### src/rtl/mux_4x1.sv
// mux_4x1: 4-to-1 multiplexer with a one-hot select decode
// and an enable-gated registered copy of the result and select.
module mux_4x1 #(
   parameter int WIDTH = 1
) (
   input  logic             clk,
   input  logic             rst_n,
   input  logic [1:0]       S,
   input  logic [WIDTH-1:0] D0,
   input  logic [WIDTH-1:0] D1,
   input  logic [WIDTH-1:0] D2,
   input  logic [WIDTH-1:0] D3,
   input  logic             en,
   output logic [WIDTH-1:0] Y,
   output logic [WIDTH-1:0] Y_q,
   output logic [1:0]       S_q,
   output logic [3:0]       sel_onehot
);

   logic [WIDTH-1:0] cap_y_q;
   logic [WIDTH-1:0] cap_y_d;
   logic [1:0]       cap_s_q;
   logic [1:0]       cap_s_d;

   // An unknown select falls through to default and forces zeros.
   always_comb begin
      Y          = '0;
      sel_onehot = 4'b0000;
      case (S)
         2'b00: begin
            Y          = D0;
            sel_onehot = 4'b0001;
         end
         2'b01: begin
            Y          = D1;
            sel_onehot = 4'b0010;
         end
         2'b10: begin
            Y          = D2;
            sel_onehot = 4'b0100;
         end
         2'b11: begin
            Y          = D3;
            sel_onehot = 4'b1000;
         end
         default: begin
            Y          = '0;
            sel_onehot = 4'b0000;
         end
      endcase
   end

   always_comb begin
      cap_y_d = cap_y_q;
      cap_s_d = cap_s_q;
      if (en) begin
         cap_y_d = Y;
         cap_s_d = S;
      end
   end

   always_ff @(posedge clk or negedge rst_n) begin
      if (!rst_n) begin
         cap_y_q <= '0;
         cap_s_q <= 2'b00;
      end else begin
         cap_y_q <= cap_y_d;
         cap_s_q <= cap_s_d;
      end
   end

   assign Y_q = cap_y_q;
   assign S_q = cap_s_q;

endmodule

### config.mk
export PLATFORM = ihp-sg13g2
export DESIGN_NAME = mux_4x1
export DESIGN_NICKNAME = d
export VERILOG_FILES = /design/src/rtl/mux_4x1.sv
export SDC_FILE = /design/constraint.sdc
export NUM_CORES = 1
export LEC_CHECK = 0
export BUFFER_PORTS_ARGS = -buffer_cell sg13g2_buf_2
export CAP_MARGIN = 20
export CORE_AREA = 20 20 83 86
export CTS_CLUSTER_DIAMETER = 80
export DETAILED_ROUTE_END_ITERATION = 7
export DIE_AREA = 0 0 103 106
export SETUP_SLACK_MARGIN = 0.2
export SYNTH_ARGS = -nofsm -noshare
export SYNTH_HDL_FRONTEND = slang
export SYNTH_SLANG_ARGS = --single-unit
export TNS_END_PERCENT = 100
### constraint.sdc
create_clock -name clk -period 1.54 [get_ports clk]
set_clock_uncertainty 0.15 [all_clocks]
set_input_delay 0.385 -clock clk [delete_from_list [all_inputs] [get_ports clk]]
set_output_delay 0.385 -clock clk [all_outputs]
set_load 0.01 [all_outputs]
==> results of run 1 <==
[sequential cells by signal (all words and copies together) (netlist names)]
signal / flops
Y_q: 1
S_q: 2
[metal layers]
layer	track usage	vias up
Metal5	0	-
Metal4	0	0
Metal2	0.02575	75
Metal3	0.03292	2
Metal1	-	110
[where the power goes]
group          internal, mW  switching (mW)
sequential            0.114         0.00282
combinational        0.0353          0.0199
clock                0.0399          0.0246
total                 0.189          0.0473
[cells in the mapped netlist]
cell      count  area (sq um)
dfrbpq_1      3         147.0
mux2_1        3         54.43
mux2_2        2         39.92
nand3_1       2         18.14
nor2b_1       2         18.14
and2_1        1         9.072
nand2b_1      1         9.072
nand3b_1      1         12.70
nor2_1        1         7.258
[cell type report]
cell class,instances,share of cell area
flip-flops and latches,3,0.2500
clock inverters,1,0.009259
multi-input cells,13,0.2870
repair buffers,22,0.4074
clock buffers,3,0.04630
[cell usage in the layout, fill, tap and decap left out]
| cell type | count |
|---|---|
| and2_1 | 1 |
| buf_1 | 6 |
| buf_16 | 1 |
| buf_2 | 17 |
| buf_8 | 1 |
| dfrbpq_1 | 3 |
| inv_1 | 1 |
| mux2_1 | 3 |
| mux2_2 | 2 |
| nand2b_1 | 1 |
| nand3_1 | 2 |
| nand3b_1 | 1 |
| nor2_1 | 1 |
| nor2b_1 | 2 |
[final timing paths]
check | cells after the start | startpoint | end | slack (ns)
worst max-delay path | 4 | S[1] | Y | 0.18
min in group asynchronous | 1 | rst_n | Y_q | 0.28
worst max register to register | 1 | S_q[1] | S_q[1] | 0.97
max in group asynchronous | 1 | rst_n | S_q[0] | 0.94
worst min-delay path | 1 | S_q[0] | S_q[0] | 0.17
worst min register to register | 1 | S_q[0] | S_q[0] | 0.17
[metrics by stage]
stage	cells	hold WS (ns)	power, mW	util	cell area (sq um)
2_1_floorplan	16	0.1591	0.1349	-	315.7
3_3_place_gp	32	0.1598	0.1594	0.1221	460.9
3_5_place_dp	32	0.1631	0.1605	0.1221	460.9
4_1_cts	40	0.1722	0.2374	0.1519	573.4
5_1_grt	42	0.1853	0.2498	0.1558	587.9
6_report	42	0.1692	0.2363	0.1558	587.9
[cells by family (layout without fill, tap and decap cells)]
kind of cell,Yosys count,after routing,synth area share
multiplexers,5,5,0.2989
AND/OR/NAND/NOR,8,8,0.2356
flip-flops,3,3,0.4655
buffers and inverters,0,26,0
[timing repair]
item | CTS | global route
gates resized for setup | 4 | 0
endpoints found under the setup margin | 1 | 1
hold buffers | 0 | 0
setup buffers | 4 | 2
endpoints found under the hold margin | 0 | 0
==> run summary, run 1 <==
Status: complete, no violations
Drt first pass iters: 2
Worst setup EP type: output pin
# clock sinks: 3
Startpoint types: input pin
Highest Signal Layer: Metal4
Slew HR: 0.9678
# Taps: 0
# setup viols final: 0
Io pins: 17
DR WL Metal4: 1 microns
Fin crit share: 0.8815
Layout net count: 52
Initial Utilization: 0.08365
Routed Antenna Nets: 0
Routed wire length: 1090 microns
Crit Path Max Fanout: 4
Final hold vios: 0
Register bit total from synthesis: 3
Kind of critical path: input pin to output pin
Bufs on Longest Clock Path: 2
Die width: 103 microns
Slowest stage delay, CP: 0.16 ns
Wire length on Metal2: 384 microns
VDD IR max: 1.888 mV
Metal3 WL post-DR: 704 microns
Tmin final: 1.358 ns
Worst Path Required: 1.00 ns
Cell Area, Synth: 315.7 sq um
Routed vias: 187
Core area: 3774 sq um
Fraction of layout cells with a size suffix above 1: 0.5000
Pins Over Slew Limit: 0
Number of global-route vias before repair: 221
Unrepaired setup endpoints after global routing: true
Syn avg cell area: 19.73 sq um
GP Congestion: 0.5813
Actual slew at the worst max-slew pin: 0.08070 ns
Antenna cells: 0
Max-Cap Viols: 0
Static Leak: 200.1 nW
H-tree depth: 1
Setup slack at placement: 0.1156 ns
Power density over the cells: 402.0 nW/um^2
Total Neg Setup Slack: 0 ns
Total gr overflow: 0
Die area: 10920 sq um
Netlist cell types: 9
Fmax: 0.7366 GHz
Area grow syn2layout: 86.21%
Post-route setup slack: 0.1825 ns
CP Data Arrival Time: 0.82 ns
Filler cells: 294
Port-buffer cells: 16
Worst-skew pair later-pin latency: 0.13 ns
Initial antenna violation count: 0
Die Ht: 106 microns
Worst Hold Class: flop to flop
CTS Buf Count: 3
Cells after Synth: 16
Max-fanout violation count: 0
Post-route DRC violation count: 0
1st-iter DRT viols: 11
YS warnings: 1
CTS tree: done
Via density: 4.452
Reg area: 147.0 sq um
First-pass GRT wire length: 1497 microns
Largest net degree at the start of global routing: 9
Site Rows: 16
Syn_nets: 25
Clock transition at path regs: 0.03 ns
Area of the multi-input gates: 168.7 sq um
Slowest cell on crit path: mux2_1
Wirelength per Cell: 25.95 microns
Crit path max-delay family: multiplexers
WP buf/inv: 2
CP Cell Sequence: buf_16 > mux2_1 > mux2_2 > buf_8
Tot GR Track Use: 0.01503
Post-synthesis sequential area ratio: 0.4655
CTS Root Cell: buf_2
No activity file was read; power rests on OpenSTA's default activity.
==> run 2: changes to the inputs <==
--- a/config.mk
+++ b/config.mk
@@ -5,13 +5,13 @@
 export SDC_FILE = /design/constraint.sdc
 export NUM_CORES = 1
 export LEC_CHECK = 0
-export BUFFER_PORTS_ARGS = -buffer_cell sg13g2_buf_2
 export CAP_MARGIN = 20
 export CORE_AREA = 20 20 83 86
 export CTS_CLUSTER_DIAMETER = 80
 export DETAILED_ROUTE_END_ITERATION = 7
 export DIE_AREA = 0 0 103 106
-export SETUP_SLACK_MARGIN = 0.2
+export DONT_BUFFER_PORTS = 1
+export HOLD_SLACK_MARGIN = 0.08
 export SYNTH_ARGS = -nofsm -noshare
 export SYNTH_HDL_FRONTEND = slang
 export SYNTH_SLANG_ARGS = --single-unit
==> run 2 against run 1 <==
Compared with the run above:
- sequential power up 3%
- flip-flop and latch count unchanged
- routed wire length down 15%
- largest cell class is now multi-input gates
- global-route usage about the same
==> run summary, run 2 (synthesis gave the netlist of run 1 again) <==
Status: complete, no violations
Port-buffer cells: 0
Crit. Startpoint: S[1]
Tot GR Track Use: 0.01474
Slowest stage delay, CP: 0.16 ns
Largest net degree at the start of global routing: 9
Clock transition at path regs: 0.03 ns
Die area: 10920 sq um
Routed vias: 122
Area grow syn2layout: 10.34%
Unrepaired setup endpoints after global routing: false
Worst Path Required: 1.00 ns
Routed Antenna Nets: 0
Core area: 3774 sq um
Wirelength per Cell: 46.10 microns
CTS Root Cell: buf_2
H-tree depth: 1
Number of global-route vias before repair: 147
Crit path max-delay family: multiplexers
Reg2reg path depth: 1
Slowest cell on crit path: mux2_2
Flop2flop setup slack: 0.92 ns
Post-route setup slack: 0.3132 ns
Hold buffer count at CTS: 0
Die Ht: 106 microns
Total Neg Setup Slack: 0 ns
# Taps: 0
# clock sinks: 3
Wire length on Metal2: 205 microns
Static Leak: 211.8 nW
VDD IR max: 0.5377 mV
# setup viols final: 0
Metal3 WL post-DR: 716 microns
Bufs on Longest Clock Path: 2
Pins Over Slew Limit: 0
Layout net count: 30
First-pass GRT wire length: 1389 microns
Reg-to-reg endpoint: S_q[1]
Drt first pass iters: 3
Most frequent cells in the layout: dfrbpq_1, mux2_1, buf_2
Startpoint types: input pin
Final hold vios: 0
Kind of critical path: input pin to output pin
Die width: 103 microns
Site Rows: 16
Post_cts resized: 0
Post-Layout Cell Count: 20
CTS tree: done
Crit Path Max Fanout: 7
Largest register FFs: 2
CP Cell Sequence: mux2_1 > mux2_2
DR WL Metal4: 0 microns
CTS Buf Count: 3
Worst Hold Class: input pin to asynchronous set/reset pin
Cells after DPL: 16
Fraction of layout cells with a size suffix above 1: 0.2500
Worst-skew pair later-pin latency: 0.13 ns
CP Data Arrival Time: 0.69 ns
Via density: 6.100
Initial Utilization: 0.08365
Fmax: 0.8152 GHz
Slew HR: 0.9435
Antenna cells: 0
Highest Signal Layer: Metal3
Actual slew at the worst max-slew pin: 0.1416 ns
FF-to-FF Start: S_q[1]
Initial antenna violation count: 0
Routed wire length: 922 microns
Total gr overflow: 0
Setup slack at placement: 0.3099 ns
Post-route DRC violation count: 0
Io pins: 17
Fin crit share: 0.7966
Total setup buffers inserted after CTS: 0
WP buf/inv: 0
Worst setup EP type: output pin
Max-Cap Viols: 0
GP Congestion: 0.6202
Power density over the cells: 584.1 nW/um^2
Max-fanout violation count: 0
Tmin final: 1.227 ns
Pwr Total: 0.2035 mW
1st-iter DRT viols: 10
Fin util: 0.09231
==> run 2: changes by cell type in the layout (fill, tap and decap cells not counted) <==
cell,delta
buf_16,-1
buf_1,-6
buf_8,-1
buf_2,-14
==> run 2: worst max path at each step <==
stage               end  slack, ns  cells past startpoint
floorplan             Y       0.33                      2
global placement      Y       0.31                      2
detailed placement    Y       0.31                      2
CTS                   Y       0.31                      2
global route          Y       0.30                      2
finish                Y       0.31                      2
==> run 2: where the power goes <==
| group | switching, mW | total (mW) | internal (mW) |
|---|---|---|---|
| Sequential | 0.00651 | 0.120 | 0.114 |
| Clock | 0.0246 | 0.0647 | 0.0399 |
| Combinational | 0.00655 | 0.0186 | 0.0120 |
==> run 2: area by class of cell <==
| class | instances | area [sq um] |
|---|---|---|
| clock buffer | 3 | 27.22 |
| clock inverter | 1 | 5.443 |
| fill | 300 | 3426 |
| multi-input combinational | 13 | 168.7 |
| sequential | 3 | 147.0 |
==> run 2: stage by stage <==
step / hold slack [ns] / cell area (sq um)
finish: 0.1945 / 348.4
global route: 0.1806 / 348.4
CTS: 0.1931 / 348.4
detailed placement: 0.2156 / 315.7
global placement: 0.2062 / 315.7
floorplan: 0.1591 / 315.7
==> run 2: metal layers <==
metal,global-route usage,up-vias
Metal1,-,66
Metal2,0.01885,56
Metal3,0.03687,0
Metal4,0,0
Metal5,0,-
==> run 3: changes to the inputs <==
--- a/config.mk
+++ b/config.mk
@@ -5,6 +5,7 @@
 export SDC_FILE = /design/constraint.sdc
 export NUM_CORES = 1
 export LEC_CHECK = 0
+export ABC_AREA = 1
 export CAP_MARGIN = 20
 export CORE_AREA = 20 20 83 86
 export CTS_CLUSTER_DIAMETER = 80
==> constraint.sdc (replaced) <==
create_clock -name clk -period 1.2 [get_ports clk]
set_clock_uncertainty 0.15 [all_clocks]
set_input_delay 0.3 -clock clk [delete_from_list [all_inputs] [get_ports clk]]
set_output_delay 0.3 -clock clk [all_outputs]
set_load 0.01 [all_outputs]
==> run 3 against run 2 <==
Compared with the run above:
- setup slack got worse by 0.18 ns
- critical path type unchanged
- non-clock buffer count unchanged
- combinational power rose by 35%
- critical endpoint unchanged
- largest cell class unchanged
- cell count grew 45%
==> run summary, run 3 <==
Status: complete, no violations
Synth area leaders: dfrbpq_1, nand2_2, inv_4
Die area: 10920 sq um
Via density: 5.345
# clock sinks: 3
Static Leak: 211.9 nW
H-tree depth: 1
Number of global-route vias before repair: 184
Crit path top cell by count: nand2_2
Slew HR: 0.9512
Routed Antenna Nets: 0
Flop2flop setup slack: 0.55 ns
Fin util: 0.1034
Syn avg cell area: 14.30 sq um
Drt first pass iters: 2
VDD IR max: 2.886 mV
Post-synth top cells: nand2_2, dfrbpq_1, nor2_1
Register bit total from synthesis: 3
CTS Root Cell: buf_2
Metal4 Use GR: 0
Most common cell in the netlist: nand2_2
Slowest cell on crit path: or2_1
Hold buffer count at CTS: 0
CP Data Arrival Time: 0.62 ns
Actual slew at the worst max-slew pin: 0.1223 ns
Unrepaired setup endpoints after global routing: false
Slowest stage delay, CP: 0.10 ns
Final hold vios: 0
Worst Hold Class: input pin to flop
Post_cts resized: 0
Largest register FFs: 2
Commonest non-fill, non-tap cell in the layout: nand2_2
Die width: 103 microns
Antenna cells: 0
Reg2reg path depth: 2
Pins Over Slew Limit: 0
1st-iter DRT viols: 15
Layout net count: 39
Port-buffer cells: 0
Filler cells: 288
Tmin final: 1.067 ns
Post-synth top area share: 0.4112
Total gr overflow: 0
Initial antenna violation count: 0
Power density over the cells: 655.6 nW/um^2
CTS tree: done
Worst Hold Path Cells: 1
Worst Path Required: 0.75 ns
Syn_nets: 34
Metal3 Usage GRT: 0.03621
Reg-to-reg endpoint: Y_q
Hold path start: en
Clock transition at path regs: 0.03 ns
Routed wire length: 963 microns
Fraction of layout cells with a size suffix above 1: 0.4483
Fmax: 0.9375 GHz
WP buf/inv: 1
# setup viols final: 0
Grt peak-use layer: Metal3
Hold EP: S_q[0]
Max-Cap Viols: 0
Largest area contributor in the netlist: dfrbpq_1
CTS Buf Count: 3
Most frequent cells in the layout: nand2_2, dfrbpq_1, inv_1, nor2_1, buf_2
Kind of critical path: input pin to output pin
Area grow syn2layout: 9.137%
Worst-skew pair later-pin latency: 0.13 ns
Crit Path Max Fanout: 5
Post-synthesis sequential area ratio: 0.4112
Total Neg Setup Slack: 0 ns
Worst setup EP type: output pin
Core area: 3774 sq um
Cell Area, Synth: 357.4 sq um
Bufs on Longest Clock Path: 2
Crit path max-delay family: simple AND/OR/NAND/NOR gates
Routed vias: 155
Max-fanout violation count: 0
Cells after Synth: 25
Post-DP HPWL: 866.4 microns
Fin crit share: 0.8889
# Taps: 0
Metal2 GRT Util: 0.01793
Largest net degree at the start of global routing: 7
Initial Utilization: 0.09471
Tot GR Track Use: 0.01435
Post-route DRC violation count: 0
Wirelength per Cell: 33.21 microns
Io pins: 17
Netlist cell types: 13
Primary FF master, synth: dfrbpq_1
YS warnings: 1
Startpoint types: input pin
FF-to-FF Start: Y_q
GP Congestion: 0.5716
Site Rows: 16
Die Ht: 106 microns
Total setup buffers inserted after CTS: 0
First-pass GRT wire length: 1425 microns
CP Cell Sequence: inv_4 > nor2_2 > nand2_2 > nand2_2 > or2_1
-- run 3: cell types whose count changed after synthesis, sizes merged, moves of 2 or more --
cell and delta:
mux2 -5, a21oi +2, nand2 +5, inv +4
nor2 +4
-- run 3: how the worst max path moves through the flow --
stage                     startpoint  slack (ns)  depth (start not counted)  endpoint
after floorplan                 S[0]        0.18                          5         Y
after global placement          S[0]        0.13                          5         Y
after detailed placement        S[0]        0.13                          5         Y
after CTS                       S[0]        0.12                          5         Y
after global routing            S[0]        0.09                          5         Y
final                           S[0]        0.13                          5         Y
-- run 3: final cells by class --
| cell class | count | area (sq um) | share of cell area |
|---|---|---|---|
| Sequential cell | 3 | 147.0 | 0.3767 |
| Clock buffer | 3 | 27.22 | 0.06977 |
| Multi-Input combinational cell | 18 | 177.8 | 0.4558 |
| Inverter | 4 | 32.66 | 0.08372 |
| Clock inverter | 1 | 5.443 | 0.01395 |
-- run 3: cell families (layout without fill, tap and decap cells) --
| group | after synthesis | in the layout | synth area share |
|---|---|---|---|
| and+or+nand+nor | 16 | 16 | 0.4467 |
| buffers and inverters | 4 | 8 | 0.09137 |
| DFF | 3 | 3 | 0.4112 |
| AOI/OAI and AO/OA | 2 | 2 | 0.05076 |
-- run 3: power breakdown --
part	internal (mW)	switching [mW]	total [mW]
Clock	0.0511	0.0294	0.0807
Combinational	0.0115	0.0137	0.0252
Sequential	0.143	0.00689	0.150
-- run 3: per-layer routing --
metal	wire length (microns)	vias up
Metal5	0	-
Metal4	1	0
Metal3	733	2
Metal2	227	67
Metal1	-	86
-- run 3: through the flow --
step	hold slack [ns]	worst slack (ns)	cell area (sq um)	power (mW)	cells
4_1_cts	0.09170	0.1228	390.1	0.2605	29
3_3_place_gp	0.1915	0.1331	357.4	0.1771	25
2_1_floorplan	0.1470	0.1782	357.4	0.1699	25
3_5_place_dp	0.1864	0.1255	357.4	0.1773	25
5_1_grt	0.09293	0.09452	390.1	0.2711	29
6_report	0.09337	0.1333	390.1	0.2557	29
